===== config.mk =====
export PLATFORM = asap7
export DESIGN_NAME = stopwatch_lap_controller
export DESIGN_NICKNAME = d
export VERILOG_FILES = /design/src/rtl/stopwatch_lap_controller_pkg.sv /design/src/rtl/stopwatch_lap_controller_buffer.sv /design/src/rtl/stopwatch_lap_controller.sv
export SDC_FILE = /design/constraint.sdc
export NUM_CORES = 1
export LEC_CHECK = 0
export BUFFER_PORTS_ARGS = -buffer_cell BUFx2_ASAP7_75t_R
export CORE_ASPECT_RATIO = 2
export CORE_MARGIN = 1
export CORE_UTILIZATION = 60
export CORNER = WC
export CTS_CLUSTER_SIZE = 40
export DETAILED_ROUTE_END_ITERATION = 12
export GPL_TIMING_DRIVEN = 0
export HOLD_SLACK_MARGIN = 10.0
export PLACE_DENSITY = 0.9
export SLEW_MARGIN = 20
export SYNTH_ARGS = -nofsm -noshare
export SYNTH_HDL_FRONTEND = slang
export SYNTH_SLANG_ARGS = --single-unit

===== constraint.sdc =====
# times in ps, capacitances in fF
create_clock -name clk_in -period 720 [get_ports clk_in]
set_input_delay 72 -clock clk_in [delete_from_list [all_inputs] [get_ports clk_in]]
set_output_delay 72 -clock clk_in [all_outputs]
set_load 1 [all_outputs]

===== src/rtl/stopwatch_lap_controller_pkg.sv =====
// ============================================================================
// Module      : stopwatch_lap_controller_pkg
// Description : Shared state encodings and widths for the stopwatch lap controller.
// Revision    : 1.0 - initial release
// ============================================================================
`default_nettype none

package stopwatch_lap_controller_pkg;

    localparam int          C_BCD_W               = 16;
    localparam logic [31:0] C_HOLD_CYCLES_DEFAULT = 32'd100_000_000;

    typedef enum logic [2:0] {
        ST_CLEARED = 3'd0,
        ST_RUNNING = 3'd1,
        ST_SPLIT   = 3'd2,
        ST_STOPPED = 3'd3,
        ST_RECALL  = 3'd4
    } state_t;

endpackage

`default_nettype wire


===== src/rtl/stopwatch_lap_controller_buffer.sv =====
// ============================================================================
// Module      : stopwatch_lap_buffer
// Description : Circular DEPTH x 16 lap store, read by age (0 = newest).
// Revision    : 1.0 - initial release
// ============================================================================
`default_nettype none

module stopwatch_lap_buffer
    import stopwatch_lap_controller_pkg::*;
#(
    parameter  int DEPTH = 4,
    localparam int IW    = $clog2(DEPTH),
    localparam int CW    = $clog2(DEPTH + 1)
) (
    input  logic               clk_in,
    input  logic               reset,
    input  logic               wr_en,
    input  logic [C_BCD_W-1:0] wr_data,
    input  logic               clr,
    input  logic [IW-1:0]      rd_age,
    output logic [C_BCD_W-1:0] rd_data,
    output logic [CW-1:0]      count
);

    logic [C_BCD_W-1:0] mem_q [DEPTH];
    logic [IW-1:0]      wp_q, wp_d;
    logic [CW-1:0]      count_q, count_d;
    logic [C_BCD_W-1:0] rd_data_q, rd_data_d;
    logic [IW-1:0]      rd_addr;

    // DEPTH is a power of two, so pointer arithmetic wraps for free.
    always_comb begin
        rd_addr   = wp_q - IW'(1) - rd_age;
        rd_data_d = mem_q[rd_addr];
        wp_d      = wp_q;
        count_d   = count_q;
        if (clr) begin
            wp_d    = '0;
            count_d = '0;
        end else if (wr_en) begin
            wp_d = wp_q + IW'(1);
            if (count_q != CW'(DEPTH)) begin
                count_d = count_q + CW'(1);
            end
        end
    end

    always_ff @(posedge clk_in) begin
        if (wr_en) begin
            mem_q[wp_q] <= wr_data;
        end
    end

    always_ff @(posedge clk_in) begin
        if (reset) begin
            wp_q      <= '0;
            count_q   <= '0;
            rd_data_q <= '0;
        end else begin
            wp_q      <= wp_d;
            count_q   <= count_d;
            rd_data_q <= rd_data_d;
        end
    end

    assign rd_data = rd_data_q;
    assign count   = count_q;

endmodule

`default_nettype wire


===== src/rtl/stopwatch_lap_controller.sv =====
// ============================================================================
// Module      : stopwatch_lap_controller
// Description : Start/stop, split-hold and lap-recall control for the BCD stopwatch.
// Revision    : 1.0 - initial release
// ============================================================================
`default_nettype none

module stopwatch_lap_controller
    import stopwatch_lap_controller_pkg::*;
#(
    parameter  int          DEPTH       = 4,
    parameter  logic [31:0] HOLD_CYCLES = C_HOLD_CYCLES_DEFAULT,
    localparam int          IW          = $clog2(DEPTH),
    localparam int          CW          = $clog2(DEPTH + 1)
) (
    input  logic               clk_in,
    input  logic               reset,
    input  logic               btn_start_stop,
    input  logic               btn_lap,
    input  logic               btn_clear,
    input  logic [C_BCD_W-1:0] time_bcd,
    output logic               pause,
    output logic               counter_reset,
    output logic [C_BCD_W-1:0] display_bcd,
    output logic               lap_view,
    output logic [CW-1:0]      lap_count,
    output logic [IW-1:0]      recall_idx,
    output logic [2:0]         state
);

    logic [2:0]         btn_prev_q;
    logic               armed_q;
    logic [2:0]         rise;
    logic               ev_start, ev_lap, ev_clear;

    state_t             state_q, state_d;
    logic [31:0]        hold_q, hold_d;
    logic [C_BCD_W-1:0] split_q, split_d;
    logic [IW-1:0]      recall_idx_q, recall_idx_d;
    logic               pause_q, pause_d;
    logic               counter_reset_q, counter_reset_d;
    logic               lap_view_q, lap_view_d;
    logic [C_BCD_W-1:0] display_q, display_d;

    logic               buf_wr, buf_clr;
    logic [C_BCD_W-1:0] buf_rd_data;
    logic [CW-1:0]      buf_count;

    // armed_q masks the first post-reset cycle so a button held through reset is not an edge.
    always_comb begin
        rise     = {btn_start_stop, btn_lap, btn_clear} & ~btn_prev_q & {3{armed_q}};
        ev_start = rise[2];
        ev_lap   = rise[1] & ~rise[2];
        ev_clear = rise[0] & ~rise[1] & ~rise[2];
    end

    always_comb begin
        state_d      = state_q;
        hold_d       = hold_q;
        split_d      = split_q;
        recall_idx_d = recall_idx_q;
        buf_wr       = 1'b0;
        buf_clr      = 1'b0;
        case (state_q)
            ST_CLEARED: if (ev_start) state_d = ST_RUNNING;
            ST_RUNNING, ST_SPLIT: begin
                if (ev_start) begin
                    state_d = ST_STOPPED;
                end else if (ev_lap) begin
                    state_d = ST_SPLIT;
                    buf_wr  = 1'b1;
                    split_d = time_bcd;
                    hold_d  = HOLD_CYCLES - 32'd1;
                end else if (state_q == ST_SPLIT) begin
                    if (hold_q == 32'd0) state_d = ST_RUNNING;
                    else                 hold_d  = hold_q - 32'd1;
                end
            end
            ST_STOPPED, ST_RECALL: begin
                if (ev_start) begin
                    state_d = ST_STOPPED;
                    if (state_q == ST_STOPPED) state_d = ST_RUNNING;
                end else if (ev_lap) begin
                    if (state_q == ST_RECALL) begin
                        if (CW'(recall_idx_q) + CW'(1) >= buf_count) recall_idx_d = '0;
                        else                                         recall_idx_d = recall_idx_q + IW'(1);
                    end else if (buf_count != '0) begin
                        state_d      = ST_RECALL;
                        recall_idx_d = '0;
                    end
                end else if (ev_clear) begin
                    state_d = ST_CLEARED;
                    buf_clr = 1'b1;
                end
            end
            default: state_d = ST_CLEARED;
        endcase
        if (state_d != ST_RECALL) recall_idx_d = '0;

        pause_d         = !(state_d == ST_RUNNING || state_d == ST_SPLIT);
        counter_reset_d = (state_d == ST_CLEARED) && (state_q != ST_CLEARED);
        lap_view_d      = (state_d == ST_SPLIT) || (state_d == ST_RECALL);
        display_d       = (state_d == ST_SPLIT) ? split_d : time_bcd;
    end

    always_ff @(posedge clk_in) begin
        if (reset) begin
            btn_prev_q      <= '0;
            armed_q         <= 1'b0;
            state_q         <= ST_CLEARED;
            hold_q          <= '0;
            split_q         <= '0;
            recall_idx_q    <= '0;
            pause_q         <= 1'b1;
            counter_reset_q <= 1'b1;
            lap_view_q      <= 1'b0;
            display_q       <= '0;
        end else begin
            btn_prev_q      <= {btn_start_stop, btn_lap, btn_clear};
            armed_q         <= 1'b1;
            state_q         <= state_d;
            hold_q          <= hold_d;
            split_q         <= split_d;
            recall_idx_q    <= recall_idx_d;
            pause_q         <= pause_d;
            counter_reset_q <= counter_reset_d;
            lap_view_q      <= lap_view_d;
            display_q       <= display_d;
        end
    end

    stopwatch_lap_buffer #(.DEPTH(DEPTH)) u_lap_buffer (
        .clk_in  (clk_in),
        .reset   (reset),
        .wr_en   (buf_wr),
        .wr_data (time_bcd),
        .clr     (buf_clr),
        .rd_age  (recall_idx_d),
        .rd_data (buf_rd_data),
        .count   (buf_count)
    );

    // In RECALL the buffer's registered read port drives the display directly (flop-to-pin mux).
    assign display_bcd   = (state_q == ST_RECALL) ? buf_rd_data : display_q;
    assign pause         = pause_q;
    assign counter_reset = counter_reset_q;
    assign lap_view      = lap_view_q;
    assign lap_count     = buf_count;
    assign recall_idx    = recall_idx_q;
    assign state         = state_q;

endmodule

`default_nettype wire


==> reports/metrics.csv, run 1 <==
metric,value,unit
"Design Area, Final",131,sq um
total power,0.521,mW
Non-Filler Instances,1092,
Ant. Diodes,0,
Worst-Margin Slew,160,ps
synth top area cells,"DFFHQNx1 (41%), AO21x1 (8.5%), NOR2x1 (6.6%)",
gr usage total,0.117,
CP required,822,ps
drt pass-1 iters,4,
CORE AREA,189,sq um
gr busiest metal,M2,
final RePlAce weighted congestion,0.559,
Max Slew Vio Count,0,
CP endpoint kind,flop,
startpoint types,flop,
largest net degree at the start of global routing,17,
sequential element share of the synthesized area,0.410,
Max Fclk,1570,MHz
fin nets,956,
area of the multi-input gates,58.9,sq um
"setup slack, reg-to-reg",85,ps
top-area cell type share of the netlist area,0.410,
Seq. cell area,46.9,sq um
clock sink total,161,
"Warnings, synthesis",1,
Via-to-Cell Ratio,7.46,
Mapped Nets,869,
RSZ-0062 raised after global routing,false,
die height,21.5,um
Place WS,96.3,ps
drt drc,0,
Final setup viols,0,
Area growth syn-to-layout,14.0,%
Worst-Skew Late Latency,127,ps
Worst R2R Path Depth,10,
vias in the first global route,7680,
Fill cells,845,
max_cap viols,0,
Post-Route Skew,8.89,ps
CTS Buf Count,17,
via count,8143,
dpl cells,1038,
Die ar.,254,sq um
# port buffers,46,
Final WS setup,84.8,ps
status,"complete, no violations",
Synth cell types,41,
Leak,1800,nW
FF-to-FF End,u_lap_buffer.rd_data[13],
most frequent cells in the layout,"DFFHQNx1 (161), BUFx2 (134), AO21x1 (111)",
crit share post-route,0.882,
"Async S/R FF share, synth",0,
TritonCTS clock tree,built,
Longest Clk Path Bufs,2,
final core occ,0.691,
final hold violation count,0,
Power Dens Cells,3990,mW/mm^2
M3 Use GR,0.252,
WS Path Type,flop to flop,
GR Util M2,0.264,
Mapped Cells,848,
HPWL Detailed,1660,um
Root Driver,BUFx4,
largest area contributor in the netlist,DFFHQNx1,
remaining global-route overflow,0,
DRT iter0 DRCs,178,
Worst Setup EP,u_lap_buffer.rd_data[13],
"Max FO, Critical Path",10,
syn avg cell area,0.135,sq um
IO Count,48,
final WL,2380,um
Tmin final,635,ps
wire length per cell,2.18,um
crit path from,armed_q,
"commonest non-fill, non-tap cell in the layout",DFFHQNx1,
Die Width,11.8,um
placed cell area,122,sq um
H-Tree Depth,4,
Antenna Nets Post-Route,0,
Initial Util,0.606,
Yosys reg bits,161,
share of layout cells above drive strength 1,0.327,
clock-pin slew on the worst setup and hold paths,26,ps
global-route wire length before repair,3800,um
min-delay worst type,primary input to flop,
top_reg_cell synth,DFFHQNx1,
mapped cell area,115,sq um
grt M4 use,0.0245,
Fin Setup TNS,0,ps
Hold WS,16.3,ps
R2R Path Start,armed_q,
Slew HR,0.501,
Worst VDD drop,0.00214,V
FP Rows,72,
WP data arrival,738,ps
how the worst min path moves through the flow:
stage | slack, ps | cells after the start | to | start
after CTS | 14 | 3 | u_lap_buffer.mem_q[2][9] | time_bcd[9]
after detailed placement | 81 | 1 | hold_q[31] | hold_q[31]
final | 16 | 3 | u_lap_buffer.mem_q[1][4] | time_bcd[4]
after global placement | 79 | 1 | hold_q[31] | hold_q[31]
after global routing | 12 | 3 | u_lap_buffer.mem_q[1][2] | time_bcd[2]
after floorplan | 77 | 1 | hold_q[31] | hold_q[31]
worst max-delay path: stages, from the launching register on:
cell and delay, ps:
DFFHQNx1 103, INVx1 48, AND3x1 46, BUFx2 51, AND3x1 66, AO211x2 49, OA211x2 45, XNOR2x2 78
BUFx6f 46, AOI211x1 29, OA21x2 40
flip-flops by register name, indices dropped and copies added (netlist names):
register	flops
state	3
pause	1
u_lap_buffer.count	3
u_lap_buffer.rd_data	16
display_q	16
u_lap_buffer.mem_q	64
armed_q	1
counter_reset	1
btn_prev_q	3
hold_q	32
lap_view	1
u_lap_buffer.wp_q	2
recall_idx	2
split_q	16
power breakdown:
group / total [mW] / internal (mW) / switching [mW]
Sequential: 0.229 / 0.222 / 0.00652
Combinational: 0.0726 / 0.0359 / 0.0355
Clock: 0.219 / 0.133 / 0.0864
timing repair:
action | in CTS | in global routing
gates resized for setup | 0 | 0
hold endpoints to repair | 74 | 0
hold buffers | 22 | 0
setup endpoints to repair | 0 | 0
setup buffers | 0 | 0
layer usage:
layer | wire (um) | up-vias
M7 | 0 | -
M6 | 0 | 0
M5 | 38 | 0
M4 | 286 | 45
M3 | 1250 | 600
M2 | 808 | 4372
M1 | - | 3126
cells by family after synthesis:
| kind of cell | share of synthesized area |
|---|---|
| XOR/XNOR | 0.00560 |
| AO/OA/AOI/OAI | 0.266 |
| flip-flops | 0.410 |
| AND/OR/NAND/NOR | 0.242 |
| buffers and inverters | 0.0762 |
area by class of cell:
cell class / count / share of cell area
Buffer: 84 / 0.0549
Clock buffer: 24 / 0.0419
Clock inverter: 8 / 0.0111
Inverter: 35 / 0.0119
Multi-Input combinational cell: 568 / 0.451
Sequential cell: 161 / 0.359
Tap cell: 144 / 0.0321
Timing Repair Buffer: 68 / 0.0380
synthesized netlist by cell type (10+ instances only):
cell,instances
OAI21x1,10
OA211x2,29
BUFx3,10
DFFHQNx1,161
AND2x2,39
NOR2x1,87
OR3x1,12
AND3x1,79
NAND2x1,37
BUFx2,64
AOI21x1,32
AND4x1,14
INVx1,34
OA21x2,28
AO21x1,111
AOI211x1,38
(Power assumes the default switching activity.)
==> run 2, diff against run 1 <==
--- a/config.mk
+++ b/config.mk
@@ -14,7 +14,7 @@
 export DETAILED_ROUTE_END_ITERATION = 12
 export GPL_TIMING_DRIVEN = 0
 export HOLD_SLACK_MARGIN = 10.0
-export PLACE_DENSITY = 0.9
+export PLACE_DENSITY_LB_ADDON = 0.05
 export SLEW_MARGIN = 20
 export SYNTH_ARGS = -nofsm -noshare
 export SYNTH_HDL_FRONTEND = slang
==> run 2 against run 1 <==
Clock-buffer cell count increased by 1. Wire length grew 0.25%. Maximum frequency decreased by 1.2%. Register-to-register slack got worse by 7 ps. Clock skew about the same. Critical path type unchanged. Largest cell class unchanged. Largest power group unchanged.
==> reports/metrics.csv, run 2 (same netlist as run 1, synthesis figures left out) <==
metric,value,unit,change
status,"complete, no violations",,unchanged
register share of total power,0.459,,was 0.440
gr busiest metal,M2,,unchanged
RSZ-0062 raised after global routing,false,,unchanged
gr usage total,0.118,,was 0.117
drt drc,0,,unchanged
CTS Buf Count,17,,unchanged
"Max FO, Critical Path",10,,unchanged
GR Util M2,0.267,,was 0.264
IO Count,48,,unchanged
crit path from,armed_q,,unchanged
Root Driver,BUFx4,,unchanged
max reg flops,64,,unchanged
drt pass-1 iters,4,,unchanged
global-route wire length before repair,3770,um,was 3800 um
Worst Hold Path Cells,3,,unchanged
Clock power frac,0.395,,was 0.421
HP Start,time_bcd[15],,was time_bcd[4]
combinational share of power,0.145,,was 0.139
Die Width,11.8,um,unchanged
WP data arrival,748,ps,was 738 ps
Ant. Diodes,0,,unchanged
largest net degree at the start of global routing,17,,unchanged
M3 Use GR,0.248,,was 0.252
Initial Util,0.606,,unchanged
vias in the first global route,7400,,was 7680
Longest Clk Path Bufs,2,,unchanged
wire length per cell,2.18,um,about the same
clock sink total,161,,unchanged
max_cap viols,0,,unchanged
placed cell area,122,sq um,unchanged
Via-to-Cell Ratio,7.31,,was 7.46
# port buffers,46,,unchanged
FF-to-FF End,u_lap_buffer.rd_data[1],,was u_lap_buffer.rd_data[13]
Leak,1780,nW,was 1800 nW
"commonest non-fill, non-tap cell in the layout",DFFHQNx1,,unchanged
R2R Path Start,armed_q,,unchanged
WS Path Type,flop to flop,,unchanged
via count,8001,,was 8143
internal power,0.373,mW,was 0.391 mW
Worst-Skew Late Latency,128,ps,was 127 ps
die height,21.5,um,unchanged
final WL,2380,um,about the same
CP required,825,ps,was 822 ps
Max Slew Vio Count,0,,unchanged
# Post-CTS Setup Buffers,0,,unchanged
min-delay worst type,primary input to flop,,unchanged
Final setup viols,0,,unchanged
startpoint types,flop,,unchanged
Worst VDD drop,0.00206,V,was 0.00214 V
DRT iter0 DRCs,147,,was 178
Largest Register,u_lap_buffer.mem_q,,unchanged
final RePlAce weighted congestion,0.539,,was 0.559
Antenna Nets Post-Route,0,,unchanged
HPWL Detailed,1680,um,was 1660 um
Worst-Margin Slew,156,ps,was 160 ps
largest registers,"u_lap_buffer.mem_q: 64 flops, hold_q: 32 flops",,unchanged
Die ar.,254,sq um,unchanged
CP endpoint kind,flop,,unchanged
Slew HR,0.513,,was 0.501
Area growth syn-to-layout,13.3,%,was 14.0%
Net Sw Frac,0.248,,was 0.247
Worst R2R Path Depth,10,,unchanged
CORE AREA,189,sq um,unchanged
most frequent cells in the layout,"DFFHQNx1 (161), BUFx2 (138), AO21x1 (111)",,"was DFFHQNx1 (161), BUFx2 (134), AO21x1 (111)"
Post-Route Skew,8.90,ps,was 8.89 ps
TritonCTS clock tree,built,,unchanged
H-Tree Depth,4,,unchanged
Tmin final,643,ps,was 635 ps
final hold violation count,0,,unchanged
fin nets,959,,was 956
clock-pin slew on the worst setup and hold paths,26,ps,about the same
switching power,0.123,mW,was 0.128 mW
Max Fclk,1560,MHz,was 1570 MHz
remaining global-route overflow,0,,unchanged
Worst Setup EP,u_lap_buffer.rd_data[1],,was u_lap_buffer.rd_data[13]
Power Dens Cells,3840,mW/mm^2,was 3990 mW/mm^2
"Design Area, Final",130,sq um,was 131 sq um
Fin Setup TNS,0,ps,unchanged
grt M4 use,0.0323,,was 0.0245
FP Rows,72,,unchanged
crit share post-route,0.893,,was 0.882
"setup slack, reg-to-reg",77,ps,was 85 ps
share of layout cells above drive strength 1,0.329,,was 0.327
-- run 2: layer usage --
| metal | routed length, um | vias to the layer above |
|---|---|---|
| M1 | - | 3132 |
| M2 | 885 | 4405 |
| M3 | 1230 | 423 |
| M4 | 222 | 41 |
| M5 | 42 | 0 |
| M6 | 0 | 0 |
| M7 | 0 | - |
-- run 2: repair_timing --
item | CTS | global route
gates resized for setup | 0 | 0
endpoints found under the hold margin | 76 | 6
hold buffers | 22 | 3
-- run 2: worst max-delay path, cell delays in order (launching register included) --
cell and delay, ps:
DFFHQNx1 104, INVx1 52, AND3x1 48, BUFx2 51, AND3x1 66, AO211x2 48
OA211x2 44, XNOR2x2 79, BUFx6f 49, AOI211x1 34, OA21x2 42
-- run 2: power by group through the flow --
stage | clock network [mW] | logic, mW | registers (mW)
2_1_floorplan | 0 | 0.0589 | 0.235
3_3_place_gp | 0 | 0.0693 | 0.236
3_5_place_dp | 0 | 0.0700 | 0.236
4_1_cts | 0.198 | 0.0718 | 0.229
5_1_grt | 0.205 | 0.0756 | 0.229
6_report | 0.197 | 0.0724 | 0.229
-- run 2: worst min path at each step --
stage                                            to  slack (ps)
after global placement                   hold_q[31]          80
after floorplan                          hold_q[31]          77
after CTS                  u_lap_buffer.mem_q[1][0]          14
final                     u_lap_buffer.mem_q[3][15]          17
after global routing      u_lap_buffer.mem_q[2][15]          10
after detailed placement                 hold_q[31]          83
-- run 2: per-stage QoR --
| step | std cells | worst slack (ps) | power, mW | utilization | hold WS (ps) |
|---|---|---|---|---|---|
| finish | 1095 | 77.4 | 0.498 | 0.687 | 16.8 |
| detailed placement | 1038 | 92.4 | 0.306 | 0.646 | 82.5 |
| CTS | 1092 | 89.4 | 0.499 | 0.686 | 13.8 |
| floorplan | 848 | 148 | 0.294 | - | 76.8 |
| global placement | 1038 | 93.3 | 0.305 | 0.646 | 80.1 |
| global route | 1095 | 63.3 | 0.510 | 0.687 | 10.1 |
-- run 2: final cells by class --
cell class / instances / area [sq um]
fill: 975 / 59.2
multi-input combinational: 568 / 58.9
sequential: 161 / 46.9
buffer: 84 / 7.17
timing repair buffer: 71 / 5.18
clock buffer: 25 / 4.90
tap: 144 / 4.20
inverter: 35 / 1.56
clock inverter: 7 / 0.933
==> run 3, diff against run 2 <==
--- a/config.mk
+++ b/config.mk
@@ -8,7 +8,7 @@
 export BUFFER_PORTS_ARGS = -buffer_cell BUFx2_ASAP7_75t_R
 export CORE_ASPECT_RATIO = 2
 export CORE_MARGIN = 1
-export CORE_UTILIZATION = 60
+export CORE_UTILIZATION = 50
 export CORNER = WC
 export CTS_CLUSTER_SIZE = 40
 export DETAILED_ROUTE_END_ITERATION = 12
==> run 3 against run 2 <==
Via count grew 0.79%. Largest power group unchanged. Critical path type unchanged. Largest cell class unchanged. Total power is 1.3% lower. Non-clock buffer count shrank 2.
==> reports/metrics.csv, run 3 (same netlist as run 1, synthesis figures left out) <==
metric,value,unit,change
Clock power frac,0.385,,was 0.395
RSZ-0062 raised after global routing,false,,unchanged
FF-to-FF End,u_lap_buffer.rd_data[13],,was u_lap_buffer.rd_data[1]
gr usage total,0.114,,was 0.118
R2R Path Start,armed_q,,unchanged
CTS Buf Count,17,,unchanged
Max Fclk,1540,MHz,was 1560 MHz
largest net degree at the start of global routing,17,,unchanged
CORE AREA,224,sq um,was 189 sq um
Worst-Skew Late Latency,126,ps,was 128 ps
clock-pin slew on the worst setup and hold paths,24,ps,was 26 ps
critical path cell sequence,"INVx1, AND3x1, BUFx2, AND3x1, AO211x2, OA211x2, XNOR2x2, BUFx6f, AOI211x1, OA21x2",,unchanged
TritonCTS clock tree,built,,unchanged
dpl cells,1050,,was 1038
Fill cells,1208,,was 975
Worst Hold Path EP,u_lap_buffer.mem_q[3][10],,was u_lap_buffer.mem_q[3][15]
via count,8064,,was 8001
WP data arrival,748,ps,about the same
Largest Register,u_lap_buffer.mem_q,,unchanged
final hold violation count,0,,unchanged
final WL,2730,um,was 2380 um
Net Sw Frac,0.239,,was 0.248
most frequent cells in the layout,"DFFHQNx1 (161), BUFx2 (136), AO21x1 (111)",,"was DFFHQNx1 (161), BUFx2 (138), AO21x1 (111)"
final core occ,0.578,,was 0.687
min-delay worst type,primary input to flop,,unchanged
Die Width,12.7,um,was 11.8 um
Worst-Margin Slew,168,ps,was 156 ps
combinational share of power,0.149,,was 0.145
DRT iter0 DRCs,138,,was 147
Max Slew Vio Count,0,,unchanged
status,"complete, no violations",,unchanged
Worst R2R Path Depth,10,,unchanged
internal power,0.373,mW,about the same
"setup slack, reg-to-reg",72,ps,was 77 ps
Post-Route Skew,7.28,ps,was 8.90 ps
crit path from,armed_q,,unchanged
area of the multi-input gates,58.9,sq um,unchanged
Longest Clk Path Bufs,2,,unchanged
Power Dens Cells,3800,mW/mm^2,was 3840 mW/mm^2
remaining global-route overflow,0,,unchanged
Seq. cell area,46.9,sq um,unchanged
Non-Filler Instances,1103,,was 1095
H-Tree Depth,4,,unchanged
HPWL Detailed,2060,um,was 1680 um
max reg flops,64,,unchanged
# port buffers,46,,unchanged
Die ar.,297,sq um,was 254 sq um
FP Rows,78,,was 72
total power,0.492,mW,was 0.498 mW
global-route wire length before repair,4200,um,was 3770 um
Resized cells post-CTS,0,,unchanged
Slew HR,0.476,,was 0.513
die height,23.4,um,was 21.5 um
Area growth syn-to-layout,13.0,%,was 13.3%
Hold WS,18.5,ps,was 16.8 ps
Ant. Diodes,0,,unchanged
drt pass-1 iters,4,,unchanged
Worst Hold Path Cells,3,,unchanged
startpoint types,flop,,unchanged
Crit path largest cell delay,107,ps,was 104 ps
share of layout cells above drive strength 1,0.326,,was 0.329
WS Path Type,flop to flop,,unchanged
IO Count,48,,unchanged
drt drc,0,,unchanged
Root Driver,BUFx4,,unchanged
"Design Area, Final",129,sq um,was 130 sq um
HP Start,time_bcd[10],,was time_bcd[15]
Worst path most repeated cell,AND3x1,,unchanged
Fin Setup TNS,0,ps,unchanged
crit path max-delay cell type,DFFHQNx1,,unchanged
Leak,1770,nW,was 1780 nW
Via-to-Cell Ratio,7.31,,about the same
register share of total power,0.466,,was 0.459
wire length per cell,2.47,um,was 2.18 um
CP endpoint kind,flop,,unchanged
placed cell area,122,sq um,about the same
final RePlAce weighted congestion,0.573,,was 0.539
Tmin final,648,ps,was 643 ps
Final setup viols,0,,unchanged
Worst VDD drop,0.00295,V,was 0.00206 V
"Max FO, Critical Path",10,,unchanged
largest registers,"u_lap_buffer.mem_q: 64 flops, hold_q: 32 flops",,unchanged
CP required,821,ps,was 825 ps
Place WS,79.1,ps,was 92.4 ps
Initial Util,0.511,,was 0.606
Antenna Nets Post-Route,0,,unchanged
Final WS setup,72.4,ps,was 77.4 ps
switching power,0.117,mW,was 0.123 mW
"commonest non-fill, non-tap cell in the layout",DFFHQNx1,,unchanged
clock sink total,161,,unchanged
vias in the first global route,7785,,was 7400
max_cap viols,0,,unchanged
crit share post-route,0.899,,was 0.893
fin nets,957,,was 959
run 3: cell types whose count changed in the layout (fill, tap and decap cells not counted):
| cell | change |
|---|---|
| BUFx24 | -1 |
| INVx6 | -2 |
| INVx5 | -2 |
| INVx3 | -1 |
| BUFx4f | +3 |
| CKINVDCx6p67 | -1 |
| BUFx10 | +2 |
| BUFx2 | -2 |
run 3: critical path, delay by kind of cell, from the launching register on:
family	cells	cell delay (ps)
compound gates	4	161
simple gates	2	112
buf+inv	3	153
flops	1	107
xor+xnor	1	79
run 3: final cells by class:
| cell class | count | share of cell area |
|---|---|---|
| sequential | 161 | 0.363 |
| buffer | 84 | 0.0554 |
| inverter | 35 | 0.0121 |
| clock inverter | 1 | 0.000563 |
| multi-input combinational | 568 | 0.455 |
| timing repair buffer | 69 | 0.0389 |
| tap | 156 | 0.0351 |
| clock buffer | 29 | 0.0403 |
run 3: how the worst max path moves through the flow:
stage	slack [ps]	end	depth (start not counted)
2_1_floorplan	148	hold_q[24]	10
3_3_place_gp	78	hold_q[24]	10
3_5_place_dp	79	hold_q[24]	10
4_1_cts	77	hold_q[24]	10
5_1_grt	54	u_lap_buffer.rd_data[13]	10
6_report	72	u_lap_buffer.rd_data[13]	10
run 3: timing repair:
item	CTS	global route
endpoints found under the hold margin	75	3
hold buffers	22	1
setup buffers	0	0
run 3: layer usage:
metal,wire (um),vias up,track usage
M1,-,3126,-
M2,805,4471,0.191
M3,1660,386,0.285
M4,136,81,0.0186
M5,123,0,0.0459
M6,0,0,0
M7,0,-,0
run 3: power groups by stage:
stage / Clock [mW] / Sequential, mW / Combinational (mW)
floorplan: 0 / 0.235 / 0.0589
global placement: 0 / 0.236 / 0.0705
detailed placement: 0 / 0.236 / 0.0714
CTS: 0.191 / 0.229 / 0.0733
global route: 0.197 / 0.230 / 0.0769
finish: 0.189 / 0.229 / 0.0735
